## src/rtl/fetch_queue_if.sv

```systemverilog
// Fetch-queue bus: fetch-side bundle in, decode-side bundle out, plus flush/stall/error.
// Latency: n/a (signal bundle only).
// Backpressure: fq_stall toward fetch, dec_ready from decode.
//
// Ports (via modports):
//   master : drives flush, in_*, dec_ready; observes fq_stall, out_*, overflow_err
//   slave  : the queue itself, the mirror image of master

`ifndef INST_ADDR_WIDTH
`define INST_ADDR_WIDTH 32
`endif
`ifndef INST_WIDTH
`define INST_WIDTH 32
`endif
`ifndef BP_GHR_BITS
`define BP_GHR_BITS 8
`endif

interface fetch_queue_if #(
    parameter int ADDR_W = `INST_ADDR_WIDTH,
    parameter int INST_W = `INST_WIDTH,
    parameter int GHR_W  = `BP_GHR_BITS
);
    // control
    logic              flush;
    logic              fq_stall;
    logic              overflow_err;

    // fetch side, two lanes
    logic [1:0]        in_valid;
    logic [ADDR_W-1:0] in_pc_0;
    logic [ADDR_W-1:0] in_pc_1;
    logic [INST_W-1:0] in_inst_0;
    logic [INST_W-1:0] in_inst_1;
    logic              in_pred_taken_0;
    logic              in_pred_taken_1;
    logic [ADDR_W-1:0] in_pred_target_0;
    logic [ADDR_W-1:0] in_pred_target_1;
    logic [GHR_W-1:0]  in_pred_hist_0;
    logic [GHR_W-1:0]  in_pred_hist_1;

    // decode side, two lanes
    logic [1:0]        out_valid;
    logic [ADDR_W-1:0] out_pc_0;
    logic [ADDR_W-1:0] out_pc_1;
    logic [INST_W-1:0] out_inst_0;
    logic [INST_W-1:0] out_inst_1;
    logic              out_pred_taken_0;
    logic              out_pred_taken_1;
    logic [ADDR_W-1:0] out_pred_target_0;
    logic [ADDR_W-1:0] out_pred_target_1;
    logic [GHR_W-1:0]  out_pred_hist_0;
    logic [GHR_W-1:0]  out_pred_hist_1;
    logic              dec_ready;

    modport master (
        output flush, in_valid,
        output in_pc_0, in_pc_1, in_inst_0, in_inst_1,
        output in_pred_taken_0, in_pred_taken_1,
        output in_pred_target_0, in_pred_target_1,
        output in_pred_hist_0, in_pred_hist_1,
        output dec_ready,
        input  fq_stall, overflow_err, out_valid,
        input  out_pc_0, out_pc_1, out_inst_0, out_inst_1,
        input  out_pred_taken_0, out_pred_taken_1,
        input  out_pred_target_0, out_pred_target_1,
        input  out_pred_hist_0, out_pred_hist_1
    );

    modport slave (
        input  flush, in_valid,
        input  in_pc_0, in_pc_1, in_inst_0, in_inst_1,
        input  in_pred_taken_0, in_pred_taken_1,
        input  in_pred_target_0, in_pred_target_1,
        input  in_pred_hist_0, in_pred_hist_1,
        input  dec_ready,
        output fq_stall, overflow_err, out_valid,
        output out_pc_0, out_pc_1, out_inst_0, out_inst_1,
        output out_pred_taken_0, out_pred_taken_1,
        output out_pred_target_0, out_pred_target_1,
        output out_pred_hist_0, out_pred_hist_1
    );
endinterface

```

## src/rtl/fetch_queue.sv

```systemverilog
// Two-in/two-out circular instruction queue between fetch and decode.
// Latency: entry written at edge t is visible to decode from cycle t+1 (no bypass).
// Backpressure: fq_stall raised early enough to absorb fetch's in-flight bundle; dec_ready pops.
//
// Ports:
//   clk  - clock
//   rst  - synchronous active-high reset; clears pointers, count and overflow_err
//   fq   - fetch_queue_if.slave: fetch bundle in, decode bundle out, flush/stall/error

`ifndef INST_ADDR_WIDTH
`define INST_ADDR_WIDTH 32
`endif
`ifndef INST_WIDTH
`define INST_WIDTH 32
`endif
`ifndef BP_GHR_BITS
`define BP_GHR_BITS 8
`endif

module fetch_queue #(
    parameter int DEPTH  = 8,
    parameter int ADDR_W = `INST_ADDR_WIDTH,
    parameter int INST_W = `INST_WIDTH,
    parameter int GHR_W  = `BP_GHR_BITS
) (
    input  logic          clk,
    input  logic          rst,
    fetch_queue_if.slave  fq
);
    localparam int PTR_W = $clog2(DEPTH);
    localparam int CNT_W = PTR_W + 1;

    typedef struct packed {
        logic [ADDR_W-1:0] pc;
        logic [INST_W-1:0] inst;
        logic              pred_taken;
        logic [ADDR_W-1:0] pred_target;
        logic [GHR_W-1:0]  pred_hist;
    } entry_t;

    // Storage is deliberately left unreset; validity comes from count alone.
    entry_t            mem [DEPTH];

    logic [PTR_W-1:0]  head;
    logic [PTR_W-1:0]  tail;
    logic [CNT_W-1:0]  count;
    logic              overflow_q;

    entry_t            lane_in_0;
    entry_t            lane_in_1;
    entry_t            wr_first;
    logic [1:0]        pop_n;
    logic [1:0]        push_n;
    logic [CNT_W:0]    space;
    logic              room_ok;
    logic              accept;
    logic [PTR_W-1:0]  head_p1;
    logic [PTR_W-1:0]  tail_p1;

    // Incoming lanes as packed entries.
    always_comb begin
        lane_in_0 = '{pc:          fq.in_pc_0,
                      inst:        fq.in_inst_0,
                      pred_taken:  fq.in_pred_taken_0,
                      pred_target: fq.in_pred_target_0,
                      pred_hist:   fq.in_pred_hist_0};
        lane_in_1 = '{pc:          fq.in_pc_1,
                      inst:        fq.in_inst_1,
                      pred_taken:  fq.in_pred_taken_1,
                      pred_target: fq.in_pred_target_1,
                      pred_hist:   fq.in_pred_hist_1};
    end

    // Pointer arithmetic wraps naturally because DEPTH is a power of two.
    assign head_p1 = head + PTR_W'(1);
    assign tail_p1 = tail + PTR_W'(1);

    // Decode takes every lane it is shown, so pop count follows out_valid.
    always_comb begin
        pop_n = 2'd0;
        if (fq.dec_ready) begin
            if (count >= CNT_W'(2))
                pop_n = 2'd2;
            else if (count >= CNT_W'(1))
                pop_n = 2'd1;
        end
    end

    assign push_n = {1'b0, fq.in_valid[0]} + {1'b0, fq.in_valid[1]};

    // Free slots this cycle include whatever decode is taking right now, so a
    // full queue can still accept while draining. DEPTH - count never underflows.
    assign space   = (CNT_W+1)'(DEPTH) - {1'b0, count} + (CNT_W+1)'(pop_n);
    assign room_ok = ((CNT_W+1)'(push_n) <= space);
    assign accept  = !fq.flush && room_ok && (push_n != 2'd0);

    // Lanes pack toward tail: a lone lane 1 (mask 10) lands at tail, not tail+1.
    assign wr_first = fq.in_valid[0] ? lane_in_0 : lane_in_1;

    always_ff @(posedge clk) begin
        if (!rst && accept) begin
            mem[tail] <= wr_first;
            if (push_n == 2'd2)
                mem[tail_p1] <= lane_in_1;
        end
    end

    always_ff @(posedge clk) begin
        if (rst) begin
            head       <= '0;
            tail       <= '0;
            count      <= '0;
            overflow_q <= 1'b0;
        end else if (fq.flush) begin
            // Flush drops the presented bundle and ignores any pop, but the
            // error flag survives so software can still see it afterwards.
            head  <= '0;
            tail  <= '0;
            count <= '0;
        end else begin
            head <= head + PTR_W'(pop_n);
            if (accept) begin
                tail  <= tail + PTR_W'(push_n);
                count <= count - CNT_W'(pop_n) + CNT_W'(push_n);
            end else begin
                count <= count - CNT_W'(pop_n);
            end
            // An oversized bundle is dropped whole; never a partial write.
            if (!room_ok)
                overflow_q <= 1'b1;
        end
    end

    // Show-ahead outputs straight from registers.
    entry_t lane_out_0;
    entry_t lane_out_1;

    assign lane_out_0 = mem[head];
    assign lane_out_1 = mem[head_p1];

    assign fq.out_valid         = {count >= CNT_W'(2), count >= CNT_W'(1)};
    assign fq.out_pc_0          = lane_out_0.pc;
    assign fq.out_inst_0        = lane_out_0.inst;
    assign fq.out_pred_taken_0  = lane_out_0.pred_taken;
    assign fq.out_pred_target_0 = lane_out_0.pred_target;
    assign fq.out_pred_hist_0   = lane_out_0.pred_hist;
    assign fq.out_pc_1          = lane_out_1.pc;
    assign fq.out_inst_1        = lane_out_1.inst;
    assign fq.out_pred_taken_1  = lane_out_1.pred_taken;
    assign fq.out_pred_target_1 = lane_out_1.pred_target;
    assign fq.out_pred_hist_1   = lane_out_1.pred_hist;

    // Fetch's output register may hold a bundle already, and a stall seen now
    // only blocks the bundle after next; keep room for 2 + 2 with no pops.
    assign fq.fq_stall     = (count > CNT_W'(DEPTH - 4));
    assign fq.overflow_err = overflow_q;

endmodule
```

## src/flat_wrapper.sv

```systemverilog
// flat-port wrapper written by rule: the top's interface ports become plain ports
module fetch_queue_flat 
#(
    parameter int DEPTH  = 8,
    parameter int ADDR_W = `INST_ADDR_WIDTH,
    parameter int INST_W = `INST_WIDTH,
    parameter int GHR_W  = `BP_GHR_BITS
)
  (clk, rst, fq_flush, fq_in_valid, fq_in_pc_0, fq_in_pc_1, fq_in_inst_0, fq_in_inst_1, fq_in_pred_taken_0, fq_in_pred_taken_1, fq_in_pred_target_0, fq_in_pred_target_1, fq_in_pred_hist_0, fq_in_pred_hist_1, fq_dec_ready, fq_fq_stall, fq_overflow_err, fq_out_valid, fq_out_pc_0, fq_out_pc_1, fq_out_inst_0, fq_out_inst_1, fq_out_pred_taken_0, fq_out_pred_taken_1, fq_out_pred_target_0, fq_out_pred_target_1, fq_out_pred_hist_0, fq_out_pred_hist_1);
  fetch_queue_if #(.ADDR_W(ADDR_W), .INST_W(INST_W), .GHR_W(GHR_W)) fq_i ();
  input  logic clk;
  input  logic rst;
  input wire logic [$bits(fq_i.flush)-1:0] fq_flush;
  input wire logic [$bits(fq_i.in_valid)-1:0] fq_in_valid;
  input wire logic [$bits(fq_i.in_pc_0)-1:0] fq_in_pc_0;
  input wire logic [$bits(fq_i.in_pc_1)-1:0] fq_in_pc_1;
  input wire logic [$bits(fq_i.in_inst_0)-1:0] fq_in_inst_0;
  input wire logic [$bits(fq_i.in_inst_1)-1:0] fq_in_inst_1;
  input wire logic [$bits(fq_i.in_pred_taken_0)-1:0] fq_in_pred_taken_0;
  input wire logic [$bits(fq_i.in_pred_taken_1)-1:0] fq_in_pred_taken_1;
  input wire logic [$bits(fq_i.in_pred_target_0)-1:0] fq_in_pred_target_0;
  input wire logic [$bits(fq_i.in_pred_target_1)-1:0] fq_in_pred_target_1;
  input wire logic [$bits(fq_i.in_pred_hist_0)-1:0] fq_in_pred_hist_0;
  input wire logic [$bits(fq_i.in_pred_hist_1)-1:0] fq_in_pred_hist_1;
  input wire logic [$bits(fq_i.dec_ready)-1:0] fq_dec_ready;
  output wire logic [$bits(fq_i.fq_stall)-1:0] fq_fq_stall;
  output wire logic [$bits(fq_i.overflow_err)-1:0] fq_overflow_err;
  output wire logic [$bits(fq_i.out_valid)-1:0] fq_out_valid;
  output wire logic [$bits(fq_i.out_pc_0)-1:0] fq_out_pc_0;
  output wire logic [$bits(fq_i.out_pc_1)-1:0] fq_out_pc_1;
  output wire logic [$bits(fq_i.out_inst_0)-1:0] fq_out_inst_0;
  output wire logic [$bits(fq_i.out_inst_1)-1:0] fq_out_inst_1;
  output wire logic [$bits(fq_i.out_pred_taken_0)-1:0] fq_out_pred_taken_0;
  output wire logic [$bits(fq_i.out_pred_taken_1)-1:0] fq_out_pred_taken_1;
  output wire logic [$bits(fq_i.out_pred_target_0)-1:0] fq_out_pred_target_0;
  output wire logic [$bits(fq_i.out_pred_target_1)-1:0] fq_out_pred_target_1;
  output wire logic [$bits(fq_i.out_pred_hist_0)-1:0] fq_out_pred_hist_0;
  output wire logic [$bits(fq_i.out_pred_hist_1)-1:0] fq_out_pred_hist_1;
  assign fq_i.flush = fq_flush;
  assign fq_i.in_valid = fq_in_valid;
  assign fq_i.in_pc_0 = fq_in_pc_0;
  assign fq_i.in_pc_1 = fq_in_pc_1;
  assign fq_i.in_inst_0 = fq_in_inst_0;
  assign fq_i.in_inst_1 = fq_in_inst_1;
  assign fq_i.in_pred_taken_0 = fq_in_pred_taken_0;
  assign fq_i.in_pred_taken_1 = fq_in_pred_taken_1;
  assign fq_i.in_pred_target_0 = fq_in_pred_target_0;
  assign fq_i.in_pred_target_1 = fq_in_pred_target_1;
  assign fq_i.in_pred_hist_0 = fq_in_pred_hist_0;
  assign fq_i.in_pred_hist_1 = fq_in_pred_hist_1;
  assign fq_i.dec_ready = fq_dec_ready;
  assign fq_fq_stall = fq_i.fq_stall;
  assign fq_overflow_err = fq_i.overflow_err;
  assign fq_out_valid = fq_i.out_valid;
  assign fq_out_pc_0 = fq_i.out_pc_0;
  assign fq_out_pc_1 = fq_i.out_pc_1;
  assign fq_out_inst_0 = fq_i.out_inst_0;
  assign fq_out_inst_1 = fq_i.out_inst_1;
  assign fq_out_pred_taken_0 = fq_i.out_pred_taken_0;
  assign fq_out_pred_taken_1 = fq_i.out_pred_taken_1;
  assign fq_out_pred_target_0 = fq_i.out_pred_target_0;
  assign fq_out_pred_target_1 = fq_i.out_pred_target_1;
  assign fq_out_pred_hist_0 = fq_i.out_pred_hist_0;
  assign fq_out_pred_hist_1 = fq_i.out_pred_hist_1;
  fetch_queue #(.DEPTH(DEPTH), .ADDR_W(ADDR_W), .INST_W(INST_W), .GHR_W(GHR_W)) u_core (.clk(clk), .rst(rst), .fq(fq_i));
endmodule
```

## config.mk

```make
export PLATFORM = ihp-sg13g2
export DESIGN_NAME = fetch_queue_flat
export DESIGN_NICKNAME = d
export VERILOG_FILES = /design/src/rtl/fetch_queue_if.sv /design/src/rtl/fetch_queue.sv /design/src/flat_wrapper.sv
export SDC_FILE = /design/constraint.sdc
export NUM_CORES = 2
export LEC_CHECK = 0
export BUFFER_PORTS_ARGS = -buffer_cell sg13g2_buf_2
export CAP_MARGIN = 30
export CELL_PAD_IN_SITES_DETAIL_PLACEMENT = 1
export CELL_PAD_IN_SITES_GLOBAL_PLACEMENT = 1
export CORE_ASPECT_RATIO = 0.5
export CORE_MARGIN = 17
export CORE_UTILIZATION = 27
export CTS_CLUSTER_DIAMETER = 100
export DETAILED_ROUTE_END_ITERATION = 12
export HOLD_SLACK_MARGIN = 0.02
export PLACE_DENSITY = 0.49
export SYNTH_ARGS = -nofsm -noshare
export SYNTH_HDL_FRONTEND = slang
export SYNTH_SLANG_ARGS = --single-unit
```

## constraint.sdc

```tcl
create_clock -name clk -period 3.1 [get_ports clk]
set_input_delay 0.155 -clock clk [delete_from_list [all_inputs] [get_ports clk]]
set_output_delay 0.155 -clock clk [all_outputs]
set_load 0.005 [all_outputs]
```

# [After elaboration in Yosys (flattened, before gate mapping)]
# Memory sizes are Yosys's and may differ from the RTL's. A register that Yosys moved wholly into a read port is not among the register bits.
# Cells that the tools add are included.
[totals] inputBits=216 reg_bits=11 n_memories=1 ram_bits=840 mem_bits_ro=0 latchBits=0 output_inout_bits=214
[classes] n_mul=0 n_div=0 reduce_logical=8 n_bitwise=2 n_mux=11 addsub=9 magnitude_cmp=4 shift=0 n_eq_ne=1
[memory_table] name="u_core.mem" words=8 word_bits=105 rd=2 rd_ports_with_merged_regs=1 wr=2 line_no="fetch_queue.sv:42" source="entry_t mem [DEPTH];"
[op_table] cell="2-to-1 mux 105 bit" count=1
[op_table] cell="adder 3 x 1 -> 3 bit (second input constant)" count=2
[op_table] cell="adder 3 x 2 -> 3 bit" count=2
[op_table] cell="2-to-1 mux 1 bit" count=6
[op_table] cell="adder 5 x 2 -> 5 bit" count=1
[op_table] cell="<= comparator 2 x 5 -> 1 bit" count=1
[op_table] cell="subtractor 4 x 4 -> 5 bit (first input constant)" count=1
[op_table] cell="adder 4 x 2 -> 4 bit" count=1
[op_table] cell="greater-or-equal comparator 4 x 1 -> 1 bit (second input constant)" count=1
[op_table] cell="greater-or-equal comparator 4 x 2 -> 1 bit (second input constant)" count=1
[op_table] cell="greater-than comparator 4 x 3 -> 1 bit (second input constant)" count=1
[op_table] cell="2-to-1 mux 2 bit" count=2
[op_table] cell="2-to-1 mux 4 bit" count=1
[op_table] cell="subtractor 4 x 2 -> 4 bit" count=1
[op_table] cell="logical AND 1 bit" count=3
[op_table] cell="2-to-1 mux 3 bit" count=1
[op_table] cell="adder 1 x 1 -> 2 bit" count=1
[op_table] cell="equality test 2 bit (second input constant)" count=1
[op_table] cell="zero test 1 bit" count=2
[op_table] cell="NOT 1 bit" count=2
[op_table] cell="AND reduction 2 bit" count=1
[op_table] cell="nonzero test 2 bit" count=1
[op_table] cell="OR reduction 2 bit" count=1

# [Depth between registers and ports, before layout]
[depth] depth_word=11 ltp_mapped=12 depth_no_buf=6

# [Worst setup path after synthesis]
# Ideal clock, no wire load.
[synth_path] path_kind="flip-flop to flip-flop" from="register u_core.count[1]" to="memory u_core.mem[7][100] (netlist bit)" arrival_time_ps=1431 setup_slack_ps=1551 required_ps=2982 stages_incl_launch_ff=13 synth_period_minus_slack_ps=1549 path_buffers=6 cell_sequence="dfrbpq_1 > buf_16 > nand2b_1 > buf_8 > a21o_2 > a21o_1 > a22oi_1 > buf_8 > or4_2 > buf_16 > buf_16 > buf_16 > mux2_1"
[synth_rtl] element="from (decl)" line_no="fetch_queue.sv:46" source="logic [CNT_W-1:0] count;"
[synth_rtl] element="from (signal assigned)" line_no="fetch_queue.sv:124" source="count <= count - CNT_W'(pop_n) + CNT_W'(push_n);"
[synth_rtl] element="from (signal assigned)" line_no="fetch_queue.sv:126" source="count <= count - CNT_W'(pop_n);"
[synth_rtl] element="to (decl)" line_no="fetch_queue.sv:42"

==> metrics.yaml <==
postSynthAreaPerCell_um2: 26.2
top_usage_layer: "Metal2"
cp.required_ns: 2.94
power.internal_mw: 27.0
cts_resized: 0
io_pins: 430
dp_hpwl_um: 207000
routabilityCongestion: 0.457
min_path_type: "in2reg"
drive_above_1_share_pct: 13.1
slowest_stage: "dfrbpq_1"
crit_path_frequent_cell: "buf_1"
power_switching_mw: 6.73
synth.distinct_cells: 39
drt-pass1-iter-count: 4
ys_seq_area_share_pct: 39.9
cp_max_fo: 8
grt_antenna_before_repair: 1
worst_pin_slew_ns: 0.634
design_area_mm2: 0.118
path_class: "reg2out"
switching_share_pct: 19.9
fin_cells: 5584
routed_wl_um: 272000
cp_cell_sequence: "buf_1, buf_2, buf_1, buf_1, mux4_1, mux2_1, buf_2"
ir_drop_mv: 4.04
synth_comb_area_leader: "multiplexers"
start_util_pct: 27.3
grt_pass1_vias: 41528
worstSetupEndpointType: "output pin"
die_h_um: 474
period_needed_ns: 2.57
maxCapViolations: 0
synth.top_cell.area_share_pct: 39.9
maxSlewHeadroom_pct: 74.7
placedCellCount: 5365
synthTopCellsByArea: "dfrbpq_1 40%, mux2_1 35%, mux4_1 15%"
p_per_area_mw_per_mm2: 285
cts_setup_buffers: 0
place_area_mm2: 0.111
rows: 115
synth_compound_area_share_pct: 0.537
worst_setup_hold_path_clk_slew_ns: 0.03
synthMuxAreaShare_pct: 49.9
hold_path_depth: 3
yosys.cell_count.top_type: "mux2_1"
yosys.area_share.simple_pct: 0.889
dieArea_mm2: 0.433
grt_use_metal2_pct: 18.9
drv_fanout: 0
setup_viol: 0
numCtsBuffers: 133
coreArea_mm2: 0.382
grt_usage_pct: 7.87
drv_slew: 0
die_w_um: 914
fin_tns_setup_ns: 0
num_vias: 36258
startpoint_type: "flip-flop"
nNetsFinal: 5793
pwr-share-comb_pct: 15.8
synth_xor_area_share_pct: 0.0834
ys.flop_type: "dfrbpq_1"
min_period_over_period_pct: 82.8
syn2layout_area_growth_pct: 13.4
yosys_register_bits: 851
yosysWarningCount: 1
rsz0062_at_grt: "false"
nFillCells: 25518
p_seq_share_pct: 53.8
via_per_inst: 6.49
slowest_delay_ns: 0.43
fmax_ghz: 0.390
cts_sinks: 851
synth_area_leader_cell: "dfrbpq_1"
grt_pass1_wl_um: 384000
wl_per_cell_um: 48.7
clockPowerShare_pct: 30.5
netlist_area_mm2: 0.104
root_buffer: "buf_16"
drtIter0Drc: 1289
htree_levels: 4
antenna_left: 0
clock_latency_ns: 0.41
fin_hold_ws_ns: 0.169
overflow: 0
drc: 0
clock-skew-final_ns: 0.0133
taps: 0
rr_worst_depth: 11
hold_viol_final: 0
cts_tree: "done"
groute.layer.metal4.usage_pct: 0.0282
arrival_ns: 2.41
p_leak_nw: 16900
io_buffer_count: 429
yosys-top-cells-count: "1996 x mux2_1, 851 x dfrbpq_1, 416 x mux4_1"
grt_max_degree: 9
metal3_usage_pct: 13.1
synthCells: 3988
status: "finished, final reports clean"
max-clock-path-buffers: 4
diodes: 0
-- kinds of logic after synthesis --
kind of cell,Yosys count
compound gates,57
xor+xnor,6
buf+inv,576
flops,851
mux,2412
other cells,1
simple gates,85
-- layout make-up --
type,count,area [um^2],share of cell area [%]
sequential,851,41700,35.2
clock buffer,138,6260,5.28
multi-input combinational,2560,53600,45.3
timing repair buffer,1171,10600,8.95
inverter,9,49.0,0.0414
tie,851,6180,5.21
clock inverter,4,29.0,0.0245
-- worst paths after layout --
check	slack, ns	start	endpoint
worst max-delay path	0.53	u_core.head[1]	fq_out_pred_target_0[22]
worst min-delay path	0.17	fq_in_inst_1[22]	u_core.mem[1][63]
worst max register to register	0.57	u_core.count[2]	u_core.mem[3][103]
worst min register to register	0.39	u_core.count[3]	u_core.count[3]
-- through the flow --
stage | total power, mW | util (%) | worst slack (ns)
after global placement | 23.5 | 29.0 | 0.435
after CTS | 34.0 | 31.0 | 0.205
final | 33.8 | 31.0 | 0.533
after floorplan | 21.7 | - | 1.55
after detailed placement | 23.6 | 29.0 | 0.431
after global routing | 35.0 | 31.0 | 0.108
-- power by group through the flow --
stage / clock, mW / combinational, mW / sequential, mW
detailed placement: 0 / 5.31 / 18.3
finish: 10.3 / 5.32 / 18.2
global placement: 0 / 5.24 / 18.2
floorplan: 0 / 3.81 / 17.9
global route: 10.9 / 5.82 / 18.3
CTS: 10.4 / 5.43 / 18.2
-- layer usage --
metal | share of wire (%) | wire, um
Metal5 | 0 | 0
Metal4 | 0.55 | 1490
Metal3 | 45 | 122000
Metal2 | 55 | 149000
-- repair_timing --
action,CTS,global route
hold buffers,77,0
hold endpoints to repair,493,0
endpoints found under the setup margin,0,0
-- state kept, by name, summed over array words and instances (netlist names) --
signal,count
u_core.tail,3
u_core.mem,840
u_core.head,3
u_core.fq.overflow_err,1
u_core.count,4
-- critical path: cells and delay by family (launching register included) --
family	cells	cell delay, ns
flip-flops	1	0.43
multiplexers	2	0.35
buffers and inverters	5	1.22
-- cells in the final DEF (no fill, tap or decap), types with 16 or more instances in the layout --
cell type	instances
a21oi_1	16
buf_1	524
buf_16	138
buf_2	534
buf_4	17
buf_8	19
dfrbpq_1	851
dlygate4sd3_1	77
mux2_1	1996
mux4_1	416
nand3_1	16
o21ai_1	27
tiehi	851
No activity file was read; power rests on OpenSTA's default activity.
